## config.mk

```make
export PLATFORM = asap7
export DESIGN_NAME = lcd_refresh_ctrl
export DESIGN_NICKNAME = d
export VERILOG_FILES = /design/src/rtl/lcd_refresh_ctrl.sv
export SDC_FILE = /design/constraint.sdc
export NUM_CORES = 1
export LEC_CHECK = 0
export BUFFER_PORTS_ARGS = -buffer_cell BUFx2_ASAP7_75t_R
export CORE_ASPECT_RATIO = 2
export CORE_MARGIN = 2
export CORE_UTILIZATION = 45
export CORNER = WC
export DETAILED_ROUTE_END_ITERATION = 16
export GPL_TIMING_DRIVEN = 0
export SLEW_MARGIN = 20
export SYNTH_ARGS = -nofsm -noshare
export SYNTH_HDL_FRONTEND = slang
export SYNTH_SLANG_ARGS = --single-unit
```

## constraint.sdc

```tcl
# times in ps, capacitances in fF
create_clock -name clk -period 2220 [get_ports clk]
set_input_delay 444 -clock clk [delete_from_list [all_inputs] [get_ports clk]]
set_output_delay 444 -clock clk [all_outputs]
set_load 2 [all_outputs]
```

## src/rtl/lcd_refresh_ctrl.sv

```systemverilog
// rtl/lcd_refresh_ctrl.sv - HD44780 16x2 refresh sequencer: init list, then endless line-1/line-2 character copy.
// Define LCD_NIBBLE_MODE_EN for the 4-bit bus variant (data on lcd_db[7:4], high nibble first).
module lcd_refresh_ctrl #(
  parameter int CLK_DIV        = 25,
  parameter int CMD_WAIT       = 2500,
  parameter int CLEAR_WAIT     = 100000,
  parameter int POWERUP_CYCLES = 1000000
) (
  input  logic       clk,
  input  logic       rst,
  output logic [4:0] buf_sel,
  input  logic [7:0] buf_data,
  output logic       lcd_e,
  output logic       lcd_rs,
  output logic       lcd_rw,
  output logic [7:0] lcd_db,
  output logic       init_done,
  output logic       frame_done
);

  localparam int MAX_W = (CMD_WAIT > CLEAR_WAIT) ? CMD_WAIT : CLEAR_WAIT;
  localparam int MAX_P = (POWERUP_CYCLES > CLK_DIV) ? POWERUP_CYCLES : CLK_DIV;
  localparam int MAX_C = (MAX_W > MAX_P) ? MAX_W : MAX_P;
  localparam int CW    = $clog2(MAX_C + 1);

`ifdef LCD_NIBBLE_MODE_EN
  localparam bit         NIBBLE    = 1'b1;
  localparam logic [3:0] INIT_LAST = 4'd9;

  // {single_nibble, byte}; single-nibble entries carry their nibble in [7:4]
  function automatic logic [8:0] init_entry(input logic [3:0] idx);
    case (idx)
      4'd0, 4'd1, 4'd2: init_entry = {1'b1, 8'h30};
      4'd3:             init_entry = {1'b1, 8'h20};
      4'd4, 4'd5, 4'd6: init_entry = {1'b0, 8'h28};
      4'd7:             init_entry = {1'b0, 8'h0C};
      4'd8:             init_entry = {1'b0, 8'h01};
      default:          init_entry = {1'b0, 8'h06};
    endcase
  endfunction
`else
  localparam bit         NIBBLE    = 1'b0;
  localparam logic [3:0] INIT_LAST = 4'd5;

  function automatic logic [8:0] init_entry(input logic [3:0] idx);
    case (idx)
      4'd0, 4'd1, 4'd2: init_entry = {1'b0, 8'h38};
      4'd3:             init_entry = {1'b0, 8'h0C};
      4'd4:             init_entry = {1'b0, 8'h01};
      default:          init_entry = {1'b0, 8'h06};
    endcase
  endfunction
`endif

  typedef enum logic [2:0] {S_PWRUP, S_INIT, S_ADDR, S_FETCH, S_WRITE} state_t;
  typedef enum logic [1:0] {P_SETUP, P_HIGH, P_HOLD, P_WAIT} phase_t;

  state_t        r_state, w_state_nxt;
  phase_t        r_phase, w_phase_nxt;
  logic [CW-1:0] r_cnt, w_cnt_nxt;
  logic [3:0]    r_init_idx, w_init_idx_nxt;
  logic [4:0]    r_char_idx, w_char_idx_nxt;
  logic [7:0]    r_byte, w_byte_nxt;
  logic          r_single, w_single_nxt;
  logic          r_nib_lo, w_nib_lo_nxt;
  logic [4:0]    r_sel, w_sel_nxt;
  logic          r_e, w_e_nxt;
  logic          r_rs, w_rs_nxt;
  logic [7:0]    r_db, w_db_nxt;
  logic          r_init_done, w_init_done_nxt;
  logic          r_frame_done, w_frame_done_nxt;

  logic [31:0]   w_wait_len;
  logic [31:0]   w_len;
  logic          w_last;
  logic          w_wr_done;
  logic          w_load;
  logic [7:0]    w_load_byte;
  logic          w_load_rs;
  logic          w_load_single;

  always_ff @(posedge clk) begin
    if (rst) begin
      r_state      <= S_PWRUP;
      r_phase      <= P_SETUP;
      r_cnt        <= '0;
      r_init_idx   <= '0;
      r_char_idx   <= '0;
      r_byte       <= '0;
      r_single     <= 1'b0;
      r_nib_lo     <= 1'b0;
      r_sel        <= '0;
      r_e          <= 1'b0;
      r_rs         <= 1'b0;
      r_db         <= '0;
      r_init_done  <= 1'b0;
      r_frame_done <= 1'b0;
    end else begin
      r_state      <= w_state_nxt;
      r_phase      <= w_phase_nxt;
      r_cnt        <= w_cnt_nxt;
      r_init_idx   <= w_init_idx_nxt;
      r_char_idx   <= w_char_idx_nxt;
      r_byte       <= w_byte_nxt;
      r_single     <= w_single_nxt;
      r_nib_lo     <= w_nib_lo_nxt;
      r_sel        <= w_sel_nxt;
      r_e          <= w_e_nxt;
      r_rs         <= w_rs_nxt;
      r_db         <= w_db_nxt;
      r_init_done  <= w_init_done_nxt;
      r_frame_done <= w_frame_done_nxt;
    end
  end

  always_comb begin
    w_wait_len = (r_state == S_INIT && r_byte == 8'h01) ? 32'(CLEAR_WAIT) : 32'(CMD_WAIT);
    if (r_state == S_PWRUP)
      w_len = 32'(POWERUP_CYCLES);
    else if (r_phase == P_WAIT)
      w_len = w_wait_len;
    else
      w_len = 32'(CLK_DIV);
    w_last = (32'(r_cnt) + 32'd1 >= w_len);
  end

  always_comb begin
    w_state_nxt      = r_state;
    w_phase_nxt      = r_phase;
    w_cnt_nxt        = r_cnt + 1'b1;
    w_init_idx_nxt   = r_init_idx;
    w_char_idx_nxt   = r_char_idx;
    w_byte_nxt       = r_byte;
    w_single_nxt     = r_single;
    w_nib_lo_nxt     = r_nib_lo;
    w_sel_nxt        = r_sel;
    w_e_nxt          = r_e;
    w_rs_nxt         = r_rs;
    w_db_nxt         = r_db;
    w_init_done_nxt  = r_init_done;
    w_frame_done_nxt = 1'b0;
    w_wr_done        = 1'b0;
    w_load           = 1'b0;
    w_load_byte      = 8'h00;
    w_load_rs        = 1'b0;
    w_load_single    = 1'b0;

    case (r_state)
      S_PWRUP: begin
        if (w_last) begin
          w_state_nxt                   = S_INIT;
          w_load                        = 1'b1;
          {w_load_single, w_load_byte}  = init_entry(4'd0);
        end
      end
      S_FETCH: begin
        w_state_nxt = S_WRITE;
        w_load      = 1'b1;
        w_load_byte = buf_data;
        w_load_rs   = 1'b1;
      end
      default: begin
        if (w_last) begin
          w_cnt_nxt = '0;
          case (r_phase)
            P_SETUP: begin
              w_phase_nxt = P_HIGH;
              w_e_nxt     = 1'b1;
            end
            P_HIGH: begin
              w_phase_nxt = P_HOLD;
              w_e_nxt     = 1'b0;
            end
            P_HOLD: begin
              // Full bytes on a 4-bit bus get a second strobe for the low nibble before any WAIT
              if (NIBBLE && !r_nib_lo && !r_single) begin
                w_nib_lo_nxt = 1'b1;
                w_phase_nxt  = P_SETUP;
                w_db_nxt     = {r_byte[3:0], 4'h0};
              end else if (w_wait_len == 32'd0) begin
                w_wr_done = 1'b1;
              end else begin
                w_phase_nxt = P_WAIT;
              end
            end
            default: w_wr_done = 1'b1;
          endcase
        end
      end
    endcase

    if (w_wr_done) begin
      case (r_state)
        S_INIT: begin
          if (r_init_idx == INIT_LAST) begin
            w_init_done_nxt = 1'b1;
            w_state_nxt     = S_ADDR;
            w_load          = 1'b1;
            w_load_byte     = 8'h80;
          end else begin
            w_init_idx_nxt               = r_init_idx + 4'd1;
            w_load                       = 1'b1;
            {w_load_single, w_load_byte} = init_entry(r_init_idx + 4'd1);
          end
        end
        S_ADDR: begin
          w_state_nxt = S_FETCH;
          w_sel_nxt   = r_char_idx;
        end
        default: begin
          w_char_idx_nxt = r_char_idx + 5'd1;
          if (r_char_idx == 5'd15) begin
            w_state_nxt = S_ADDR;
            w_load      = 1'b1;
            w_load_byte = 8'hC0;
          end else if (r_char_idx == 5'd31) begin
            w_frame_done_nxt = 1'b1;
            w_state_nxt      = S_ADDR;
            w_load           = 1'b1;
            w_load_byte      = 8'h80;
          end else begin
            w_state_nxt = S_FETCH;
            w_sel_nxt   = r_char_idx + 5'd1;
          end
        end
      endcase
    end

    // Every bus write begins here: rs/db only ever change at the start of SETUP
    if (w_load) begin
      w_byte_nxt   = w_load_byte;
      w_single_nxt = w_load_single;
      w_rs_nxt     = w_load_rs;
      w_db_nxt     = NIBBLE ? {w_load_byte[7:4], 4'h0} : w_load_byte;
      w_nib_lo_nxt = 1'b0;
      w_phase_nxt  = P_SETUP;
      w_cnt_nxt    = '0;
    end
  end

  assign buf_sel    = r_sel;
  assign lcd_e      = r_e;
  assign lcd_rs     = r_rs;
  assign lcd_rw     = 1'b0;
  assign lcd_db     = r_db;
  assign init_done  = r_init_done;
  assign frame_done = r_frame_done;

endmodule

```

**Yosys cells after proc, flatten, opt, wreduce, memory -nomap -nowiden**

Index checks and enable logic that the tools add are counted.

- Eq/ne operators: 17
- Reduce and logical (&&, ||, !) cells: 19
- Add/subtract/negate cells: 4
- Order comparisons: 1
- Bitwise gates (word level): 5
- Multiplexer cells: 38

Operator list:

| kind | count |
|---|---|
| $mux W20 | 3 |
| $mux W17 | 2 |
| $ge A21 B32 Y1 | 1 |
| $logic_not A32 Y1 | 1 |
| $mux W8 | 4 |
| $pmux W8 S2 | 2 |
| $add A20 B1 Y21 const B | 1 |
| $add A20 B1 Y20 const B | 1 |
| $pmux W6 S3 | 1 |
| $pmux W3 S2 | 2 |
| $mux W1 | 11 |
| $mux W5 | 2 |
| $pmux W5 S2 | 1 |
| $mux W3 | 3 |
| $reduce_and A3 Y1 | 3 |
| $eq A4 B2 Y1 const B | 2 |
| $eq A4 B3 Y1 const B | 2 |
| $eq A8 B1 Y1 const B | 1 |
| $pmux W1 S2 | 4 |
| $reduce_and A4 Y1 | 2 |
| $reduce_or A2 Y1 | 4 |
| $eq A3 B2 Y1 const B | 2 |
| $mux W6 | 1 |
| $pmux W2 S3 | 1 |
| other kinds (21) | 27 |

- Register bits: 51
- Input bits: 10
- Output and inout port bits: 18

**Longest topological paths before layout**

Gate-level depths: netlist (run 1).

- Word-level depth: 13
- Gate-level depth with buffers: 13
- Depth with buffers taken out: 10

**Worst setup path after synthesis (run 1)**

Ideal clock, no wire load.

- Path kind: register to register
- From: reg r_cnt[0]
- To: reg r_db[1], in the netlist lcd_db[1]
- Library setup time: 8.2 ps
- Cell stages (with the launch flop): 14
- Path buffers: 3
- Data arrival time: 759.7 ps
- Slack: 1452.1 ps
- Cell sequence: DFFHQNx1 OR4x1 BUFx2 OR3x1 XOR2x2 XOR2x2 OA211x2 OA21x2 OA31x2 OA211x2 BUFx2 OR4x1 OA211x2 BUFx3

- Word-level cells in the longest chain between the ends: 8
- Elaborated cells on any way between the ends: 11

Ends and longest elaborated chain:

| element | line | text |
|---|---|---|
| from (decl) | 60 | `logic [CW-1:0] r_cnt, w_cnt_nxt;` |
| from (signal assigned) | 101 | `r_cnt <= w_cnt_nxt;` |
| $add A20 B1 Y21 * | 124 | `w_last = (32'(r_cnt) + 32'd1 >= w_len);` |
| $ge A21 B32 Y1 * | 124 |  |
| $mux W1 | 150 | `if (w_last) begin` |
| $pmux W1 S2 | 148 | `case (r_state)` |
| $mux W1 | 216 | `end else if (r_char_idx == 5'd31) begin` |
| $mux W1 | 212 | `if (r_char_idx == 5'd15) begin` |
| $pmux W1 S2 | 193 | `case (r_state)` |
| $mux W1 | 192 | `if (w_wr_done) begin` |
| to (signal assigned) | 110 | `r_db <= w_db_nxt;` |
| to (decl) | 69 | `logic [7:0] r_db, w_db_nxt;` |

Mark *: on every way between the ends. The rest lies on a longest branch, timed or not.
A chain may end at the register's enable or synchronous reset.

**Final worst setup path (run 1)**

- From: reg r_cnt[0]
- To: reg r_db[6], in the netlist lcd_db[6]

The elaborated chain is that of the path after synthesis.

==> results of run 1 <==
## critical path: stages (launching register included)
cell and delay, ps:
DFFHQNx1 108, OR4x1 76, BUFx2 57, OR3x1 66
XOR2x2 67, XOR2x2 47, OA211x2 58, OA21x2 41
OA31x2 45, OA211x2 56, BUFx2 52, OR4x1 62
OA211x2 55, BUFx3 28
## power groups by stage
stage          Combinational [W]  Clock (W)  Sequential, W
2_1_floorplan         0.00000132          0      0.0000226
3_3_place_gp          0.00000176          0      0.0000226
4_1_cts               0.00000176  0.0000108      0.0000216
3_5_place_dp          0.00000176          0      0.0000226
6_report              0.00000174  0.0000104      0.0000216
5_1_grt               0.00000180  0.0000113      0.0000216
## worst paths after layout
path                               start         to  slack, ps  cells past startpoint
worst max-delay path            r_cnt[0]  lcd_db[6]       1397                     13
worst max register to register  r_cnt[0]  lcd_db[6]       1397                     13
worst min-delay path              lcd_rs     lcd_rs         97                      2
worst min register to register    lcd_rs     lcd_rs         97                      2
## per-stage QoR
stage	worst slack (ps)	util [%]
floorplan	1452	-
global placement	1410	50.8
detailed placement	1408	50.8
CTS	1401	51.4
global route	1378	51.4
finish	1397	51.4
## synthesized netlist by cell type (3+ instances only)
| master | number |
|---|---|
| XNOR2x2 | 11 |
| OR2x2 | 11 |
| NAND2x1 | 22 |
| OAI21x1 | 12 |
| BUFx3 | 8 |
| AO211x2 | 3 |
| AND3x1 | 20 |
| AOI211x1 | 4 |
| INVx1 | 40 |
| AO221x1 | 3 |
| AO22x1 | 3 |
| OA31x2 | 5 |
| OR4x1 | 17 |
| AND4x1 | 11 |
| XOR2x2 | 9 |
| OA211x2 | 25 |
| AO31x2 | 3 |
| DFFHQNx1 | 51 |
| OA22x2 | 4 |
| OR3x1 | 16 |
| AO32x1 | 4 |
| AO21x1 | 14 |
| NOR2x1 | 10 |
| OA21x2 | 13 |
| BUFx2 | 23 |
| AND2x2 | 28 |
## routing by layer
metal | up-vias | global-route usage (%)
M1 | 1428 | -
M2 | 1914 | 12.1
M3 | 147 | 11.4
M4 | 17 | 1.98
M5 | 0 | 1.45
M6 | 0 | 0
M7 | - | 0
## cells by family (layout without fill, tap and decap cells)
family,Yosys count,in the layout,synth area share [%]
other,1,1,0.0893
AND/OR/NAND/NOR,145,145,28.1
adder cells (fa/ha/maj),1,1,0.268
flip-flops,51,51,30.4
buffers and inverters,73,106,9.02
AO/OA/AOI/OAI,97,97,25.6
XOR/XNOR,20,20,6.55
## cell type report
cell class	count	area, sq um
Tap cell	108	3.15
Clock inverter	1	0.0729
Sequential cell	51	14.9
Tie cell	1	0.0437
Buffer	33	2.67
Inverter	40	1.75
Multi-Input combinational cell	263	29.6
Timing Repair Buffer	26	1.90
Fill cell	605	51.6
Clock buffer	6	0.583
## placed cells by master, fill, tap and decap left out, drive strengths merged, types with 5 or more instances in the layout
cell,count
OA31,5
NAND2,22
AND3,20
OR4,17
OR3,16
AND2,28
DFFHQN,51
OA21,13
OAI21,12
AND4,12
NOR2,10
OA211,25
OR2,11
INV,41
BUF,65
XNOR2,11
AO21,14
XOR2,9
## flip-flops by register name, indices dropped and copies added, names as in the netlist, 2 cells and up
register / cells
buf_sel: 5
lcd_db: 8
r_char_idx: 5
r_cnt: 20
r_init_idx: 4
r_phase: 2
r_state: 3
==> flow_summary_export.csv, run 1 <==
group,metric,value,unit
run_status,status,"complete, no violations",
logic_synthesis,yosys_register_bits,51,
routing,wl_m4,75,um
die,rows,54,
timing,slew_headroom,54.7,%
logic_synthesis,ys_seq_area_share,30.4,%
place,postPlaceCellArea,54.0,sq um
cells_and_area,final_nets,431,
power_and_ir_drop,power_frac_clock,30.8,%
logic_synthesis,synth.cell_area,49.0,sq um
timing,whs,97.3,ps
cells_and_area,area_growth,11.6,%
setup_path,cp.arrival,907,ps
power_and_ir_drop,sw_frac_of_total,21.8,%
clocking,cts_made_buffers,5,
routing,m3_wirelength,490,um
logic_synthesis,yosysWarnings,1,
die,die_w,11.4,um
timing,rsz0062_at_grt,"false",
power_and_ir_drop,p_leak,803,nW
routing,drt-initial-drc-count,100,
logic_synthesis,synth.distinct_cells,38,
setup_path,critPathMaxFanout,10,
timing,fmax,1220,MHz
power_and_ir_drop,total_power,0.0000338,W
logic_synthesis,yosysTopAreaCellShare,30.4,%
setup_path,crit_path_start_kind,"register",
routing,routed_wl,963,um
cells_and_area,antenna_cells,0,
job,cap_viol_max_count,0,
clocking,post-cts-setup-buffer-count,0,
clocking,cts_tree,"built",
timing,maxSlewViolCount,0,
logic_synthesis,syn_inst,388,
power_and_ir_drop,seqPwrFrac,64.0,%
logic_synthesis,synth_area_leaders,"DFFHQNx1 (30%), OA211x2 (6.0%), AND2x2 (5.0%)",
grt,track_usage,5.58,%
timing,skew,6.99,ps
grt,grt_pass1_wl,1540,um
cells_and_area,design_area,54.7,sq um
timing,period_share,37.1,%
power_and_ir_drop,p_per_area,618,nW/um^2
logic_synthesis,post-synth-top-area-cell,"DFFHQNx1",
logic_synthesis,synth_fp_nets,398,
place,dp_hpwl,760,um
cells_and_area,drive_above_1_share,43.2,%
clocking,ctsResizeCount,0,
setup_path,cp-end-kind,"register",
setup_path,cp.required,2304,ps
clocking,cts_hold_buf,0,
setup_path,worstSetupPathType,"reg -> reg",
routing,wl_m2,377,um
routing,drtAntennaViolNets,0,
grt,grt_max_degree,15,
logic_synthesis,ys.flop_type,"DFFHQNx1",
clocking,htreeDepth,2,
clocking,clkTransAtPathRegs,41,ps
grt,grt-ovfl-total,0,
clocking,clkLatencyLatePin,86,ps
clocking,clock_sinks,51,
die,die_y,18.8,um
timing,setup_viol,0,
hold_path,hold_path.class,"reg -> reg",
timing,hold_viol,0,
routing,vias,3506,
clocking,cts.path.max_buffers,2,
routing,wl_per_cell,1.82,um
logic_synthesis,async_reset_ff_share,0,%
routing,vias_per_cell,6.63,
power_and_ir_drop,peakVddDrop,300,uV
place,dp.cells,522,
clocking,ctsRootBufferMaster,"BUFx4",
timing,setup-tns-final,0,ps
die,die_area,213,sq um
timing,tightest_slew,145,ps
routing,post-route-drc-count,0,
power_and_ir_drop,p_sw,0.00000737,W
timing,fin_crit,823,ps
routing,first_pass_iters,3,
die,start_util,46.1,%
cells_and_area,finalNonFillerCells,529,
die,design.core.area,106,sq um
logic_synthesis,syn_area_per_cell,0.126,sq um
power_and_ir_drop,p_comb_share,5.1,%
grt,first_global_vias,3220,
routing,dr.max_layer_used,"M5",
place,place_congestion,0.555,
power_and_ir_drop,intPower,0.0000256,W
place,io_buffers,26,
die,io_pins,28,
Note: power is estimated with default switching activity, not from simulation.
==> run 2, diff against run 1 <==
==> constraint.sdc (replaced) <==
# times in ps, capacitances in fF
create_clock -name clk -period 840 [get_ports clk]
set_input_delay 168 -clock clk [delete_from_list [all_inputs] [get_ports clk]]
set_output_delay 168 -clock clk [all_outputs]
set_load 2 [all_outputs]
==> flow_summary_export.csv, run 2 (synthesis results as in run 1) <==
group,metric,value,unit
run_status,status,"complete, no violations",
power_and_ir_drop,p_per_area,1600,nW/um^2
cells_and_area,largest_reg_flops,20,
die,start_util,46.1,%
setup_path,cp.arrival,903,ps
setup_path,cp.required,924,ps
cells_and_area,nFillCells,607,
hold_path,hold_path.class,"reg -> reg",
grt,track_usage,5.58,%
clocking,ctsResizeCount,0,
place,dp.cells,522,
clocking,htreeDepth,2,
cells_and_area,mostFrequentLayoutCells,"BUFx2 (54), DFFHQNx1 (51), INVx1 (40)",
cells_and_area,area_growth,12.2,%
die,rows,54,
grt,grt_max_degree,15,
setup_path,cp-end-kind,"register",
timing,worst_slack,20.8,ps
setup_path,cp_common_cell,"OA211x2",
routing,vias,3513,
cells_and_area,final_nets,435,
timing,setup-tns-final,0,ps
timing,slew_headroom,54.7,%
place,io_buffers,26,
grt,grt-ovfl-total,0,
routing,routed_wl,968,um
clocking,clkLatencyLatePin,86,ps
setup_path,crit_path_start_kind,"register",
die,io_pins,28,
place,dp_hpwl,760,um
clocking,cts_tree,"built",
timing,period_share,97.5,%
grt,first_global_vias,3220,
place,place_congestion,0.555,
power_and_ir_drop,p_leak,808,nW
routing,post-route-drc-count,0,
setup_path,crit_slowest_cell,"DFFHQNx1",
die,die_area,213,sq um
cells_and_area,design_area,55.0,sq um
setup_path,worstSetupPathType,"reg -> reg",
die,die_y,18.8,um
timing,rsz0062_at_grt,"false",
clocking,cts.path.max_buffers,2,
timing,setup_viol,0,
timing,hold_viol,0,
clocking,clock_sinks,51,
grt,grt_pass1_wl,1540,um
routing,drt-initial-drc-count,90,
die,die_w,11.4,um
routing,first_pass_iters,3,
cells_and_area,top_register,"r_cnt",
place,postPlaceCellArea,54.0,sq um
routing,wl_per_cell,1.82,um
timing,maxSlewViolCount,0,
cells_and_area,antenna_cells,0,
cells_and_area,finalNonFillerCells,533,
timing,skew,6.98,ps
power_and_ir_drop,total_power,0.0000881,W
cells_and_area,layout_commonest_cell,"BUFx2",
clocking,cts_made_buffers,5,
cells_and_area,drive_above_1_share,43.8,%
setup_path,path_cells,"OR4x1 > BUFx2 > OR3x1 > XOR2x2 > XOR2x2 > OA211x2 > OA21x2 > OA31x2 > OA211x2 > BUFx2 > OR4x1 > OA211x2 > BUFx3",
setup_path,critPathMaxFanout,10,
cells_and_area,multi_input_area,29.6,sq um
timing,fmax,1220,MHz
timing,fin_crit,819,ps
place,dp_slack,28.0,ps
power_and_ir_drop,peakVddDrop,787,uV
job,cap_viol_max_count,0,
clocking,clkTransAtPathRegs,41,ps
clocking,ctsRootBufferMaster,"BUFx4",
setup_path,cpPeakStageDelay,104,ps
routing,vias_per_cell,6.59,
timing,tightest_slew,145,ps
die,design.core.area,106,sq um
routing,drtAntennaViolNets,0,
cells_and_area,regArea,14.9,sq um
-- run 2: cell count changes in the layout (fill, tap and decap cells not counted) --
cell,before,now
BUFx2,50,54
-- run 2: metrics by stage --
stage | utilization (%) | hold WS [ps]
global route | 51.7 | 98.8
CTS | 51.4 | 98.6
global placement | 50.8 | 95.7
finish | 51.7 | 97.6
floorplan | - | 92.3
detailed placement | 50.8 | 98.0
-- run 2: worst paths after layout --
kind                  from         to  slack (ps)  depth (start not counted)
hold reg to reg     lcd_rs     lcd_rs          98                          2
hold / removal      lcd_rs     lcd_rs          98                          2
setup / recovery  r_cnt[0]  lcd_db[6]          21                         13
setup reg to reg  r_cnt[0]  lcd_db[6]          21                         13
-- run 2: layout make-up --
type / instances / share of cell area [%]
tap: 108 / 5.73
timing repair buffer: 30 / 3.98
sequential: 51 / 27.1
multi-input combinational: 263 / 53.9
clock buffer: 6 / 1.06
tie: 1 / 0.0796
buffer: 33 / 4.86
clock inverter: 1 / 0.133
inverter: 40 / 3.18
-- run 2: routing by layer --
layer / share of wire [%] / routed length [um] / track usage [%] / vias up
M7: 0 / 0 / 0 / -
M6: 0 / 0 / 0 / 0
M5: 2.1 / 20 / 1.45 / 0
M4: 7.2 / 70 / 1.98 / 16
M3: 51 / 492 / 11.4 / 147
M2: 40 / 385 / 12.1 / 1914
M1: - / - / - / 1436
-- run 2: critical path, delay by kind of cell, from the launching register on --
| family | cells | cell delay [ps] |
|---|---|---|
| AND/OR/NAND/NOR | 3 | 204 |
| AO/OA/AOI/OAI | 5 | 255 |
| XOR/XNOR | 2 | 115 |
| buffers and inverters | 3 | 137 |
| flip-flops | 1 | 104 |
-- run 2: what timing repair did --
item	CTS	global route
hold buffers	0	0
setup endpoints to repair	0	5
setup buffers	0	4
-- run 2: report_power, final --
part           internal [W]   total (W)  leakage [nW]  switching (W)
sequential        0.0000565   0.0000569           128    0.000000337
combinational    0.00000155  0.00000373           669     0.00000151
clock            0.00000979   0.0000274          10.3      0.0000176
total             0.0000678   0.0000881           808      0.0000195
==> run 3, diff against run 2 <==
--- a/config.mk
+++ b/config.mk
@@ -11,7 +11,7 @@
 export CORE_UTILIZATION = 45
 export CORNER = WC
 export DETAILED_ROUTE_END_ITERATION = 16
-export GPL_TIMING_DRIVEN = 0
+export GPL_TIMING_DRIVEN = 1
 export SLEW_MARGIN = 20
 export SYNTH_ARGS = -nofsm -noshare
 export SYNTH_HDL_FRONTEND = slang
==> flow_summary_export.csv, run 3 (synthesis results as in run 1) <==
group,metric,value,unit
die,io_pins,28,
timing,worst_slack,47.0,ps
clocking,cts.path.max_buffers,2,
grt,grt-ovfl-total,0,
timing,fin_crit,793,ps
power_and_ir_drop,p_per_area,1910,nW/um^2
routing,routed_wl,925,um
setup_path,cp.required,923,ps
timing,fmax,1260,MHz
routing,post-route-drc-count,0,
timing,period_share,94.4,%
routing,wl_per_cell,1.84,um
routing,drtAntennaViolNets,0,
setup_path,worstSetupPathType,"reg -> reg",
clocking,cts_hold_buf,0,
routing,vias,3413,
die,die_w,11.4,um
place,dp_hpwl,714,um
die,rows,54,
setup_path,cp-end-kind,"register",
clocking,post-cts-setup-buffer-count,0,
cells_and_area,drive_above_1_share,39.3,%
die,start_util,46.1,%
clocking,htreeDepth,2,
hold_path,hold_path.class,"reg -> reg",
clocking,ctsRootBufferMaster,"BUFx4",
timing,setup_viol,0,
timing,slew_headroom,44.1,%
grt,first_global_vias,3207,
timing,skew,5.27,ps
clocking,cts_tree,"built",
place,dp_slack,57.3,ps
power_and_ir_drop,peakVddDrop,878,uV
cells_and_area,final_nets,403,
run_status,status,"complete, no violations",
die,die_y,18.8,um
die,design.core.area,106,sq um
cells_and_area,top_register,"r_cnt",
grt,grt_pass1_wl,1500,um
timing,setup-tns-final,0,ps
cells_and_area,finalNonFillerCells,502,
cells_and_area,mostFrequentLayoutCells,"DFFHQNx1 (51), INVx1 (40), BUFx2 (32)",
timing,tightest_slew,179,ps
place,postPlaceCellArea,51.7,sq um
timing,hold_viol,0,
job,cap_viol_max_count,0,
timing,maxSlewViolCount,0,
setup_path,critPathMaxFanout,17,
power_and_ir_drop,total_power,0.000101,W
cells_and_area,nFillCells,571,
clocking,clock_sinks,51,
place,dp.cells,494,
clocking,clkLatencyLatePin,86,ps
die,die_area,213,sq um
clocking,ctsResizeCount,0,
cells_and_area,antenna_cells,0,
place,place_congestion,0.556,
clocking,clkTransAtPathRegs,44,ps
cells_and_area,layout_commonest_cell,"DFFHQNx1",
grt,grt_max_degree,21,
timing,rsz0062_at_grt,"false",
routing,vias_per_cell,6.80,
setup_path,crit_path_start_kind,"register",
grt,track_usage,5.40,%
cells_and_area,largest_reg_flops,20,
cells_and_area,design_area,52.9,sq um
routing,drt-initial-drc-count,101,
place,io_buffers,26,
routing,first_pass_iters,3,
clocking,cts_made_buffers,5,
power_and_ir_drop,p_leak,743,nW
cells_and_area,area_growth,8.10,%
setup_path,cp.arrival,876,ps
==> run 3: changes by cell type in the layout (fill, tap and decap cells not counted) <==
cell and delta:
BUFx6f -2, BUFx2 -22, INVx3 -1, BUFx10 +1, BUFx24 +1, BUFx3 -8
==> run 3: power by group <==
part | internal [W] | total [W] | switching (W) | leakage (nW)
combinational | 0.00000121 | 0.00000310 | 0.00000129 | 592
sequential | 0.0000565 | 0.0000570 | 0.000000360 | 128
clock | 0.0000226 | 0.0000411 | 0.0000185 | 23.3
total | 0.0000803 | 0.000101 | 0.0000202 | 743
==> run 3: through the flow <==
step,hold slack [ps],util [%]
global placement,96.8,48.6
finish,97.7,49.8
global route,99.4,49.8
CTS,98.2,49.8
floorplan,92.3,-
detailed placement,97.2,48.6
==> run 3: path summary, 6_finish.rpt <==
check | endpoint | cells past startpoint | startpoint | slack [ps]
max | r_cnt[14] | 10 | r_cnt[5] | 47
min | buf_sel[1] | 2 | buf_sel[1] | 98
max reg2reg | r_cnt[14] | 10 | r_cnt[5] | 47
min reg2reg | buf_sel[1] | 2 | buf_sel[1] | 98
==> run 3: cell type report <==
class	instances	area (sq um)	area share [%]
tie	1	0.0437	0.0826
inverter	40	1.75	3.31
sequential	51	14.9	28.1
tap	108	3.15	5.95
timing repair buffer	31	2.26	4.27
multi-input combinational	263	29.6	56.0
clock buffer	8	1.22	2.31
==> run 3: worst max-delay path: stages, from the launching register on <==
cell	delay [ps]
DFFHQNx1	103
OR4x1	90
OR4x1	87
OA211x2	64
OR4x1	64
OR5x1	84
AO211x2	44
AND4x2	33
OR3x1	61
AND5x2	80
OA211x2	76
==> run 3: routing by layer <==
layer	vias to the layer above	wire length, um	global-route usage, %	share of wire [%]
M1	1373	-	-	-
M5	0	24	1.77	2.6
M6	0	0	0	0
M3	142	477	11.4	52
M4	22	68	1.89	7.4
M7	-	0	0	0
M2	1876	356	11.1	38
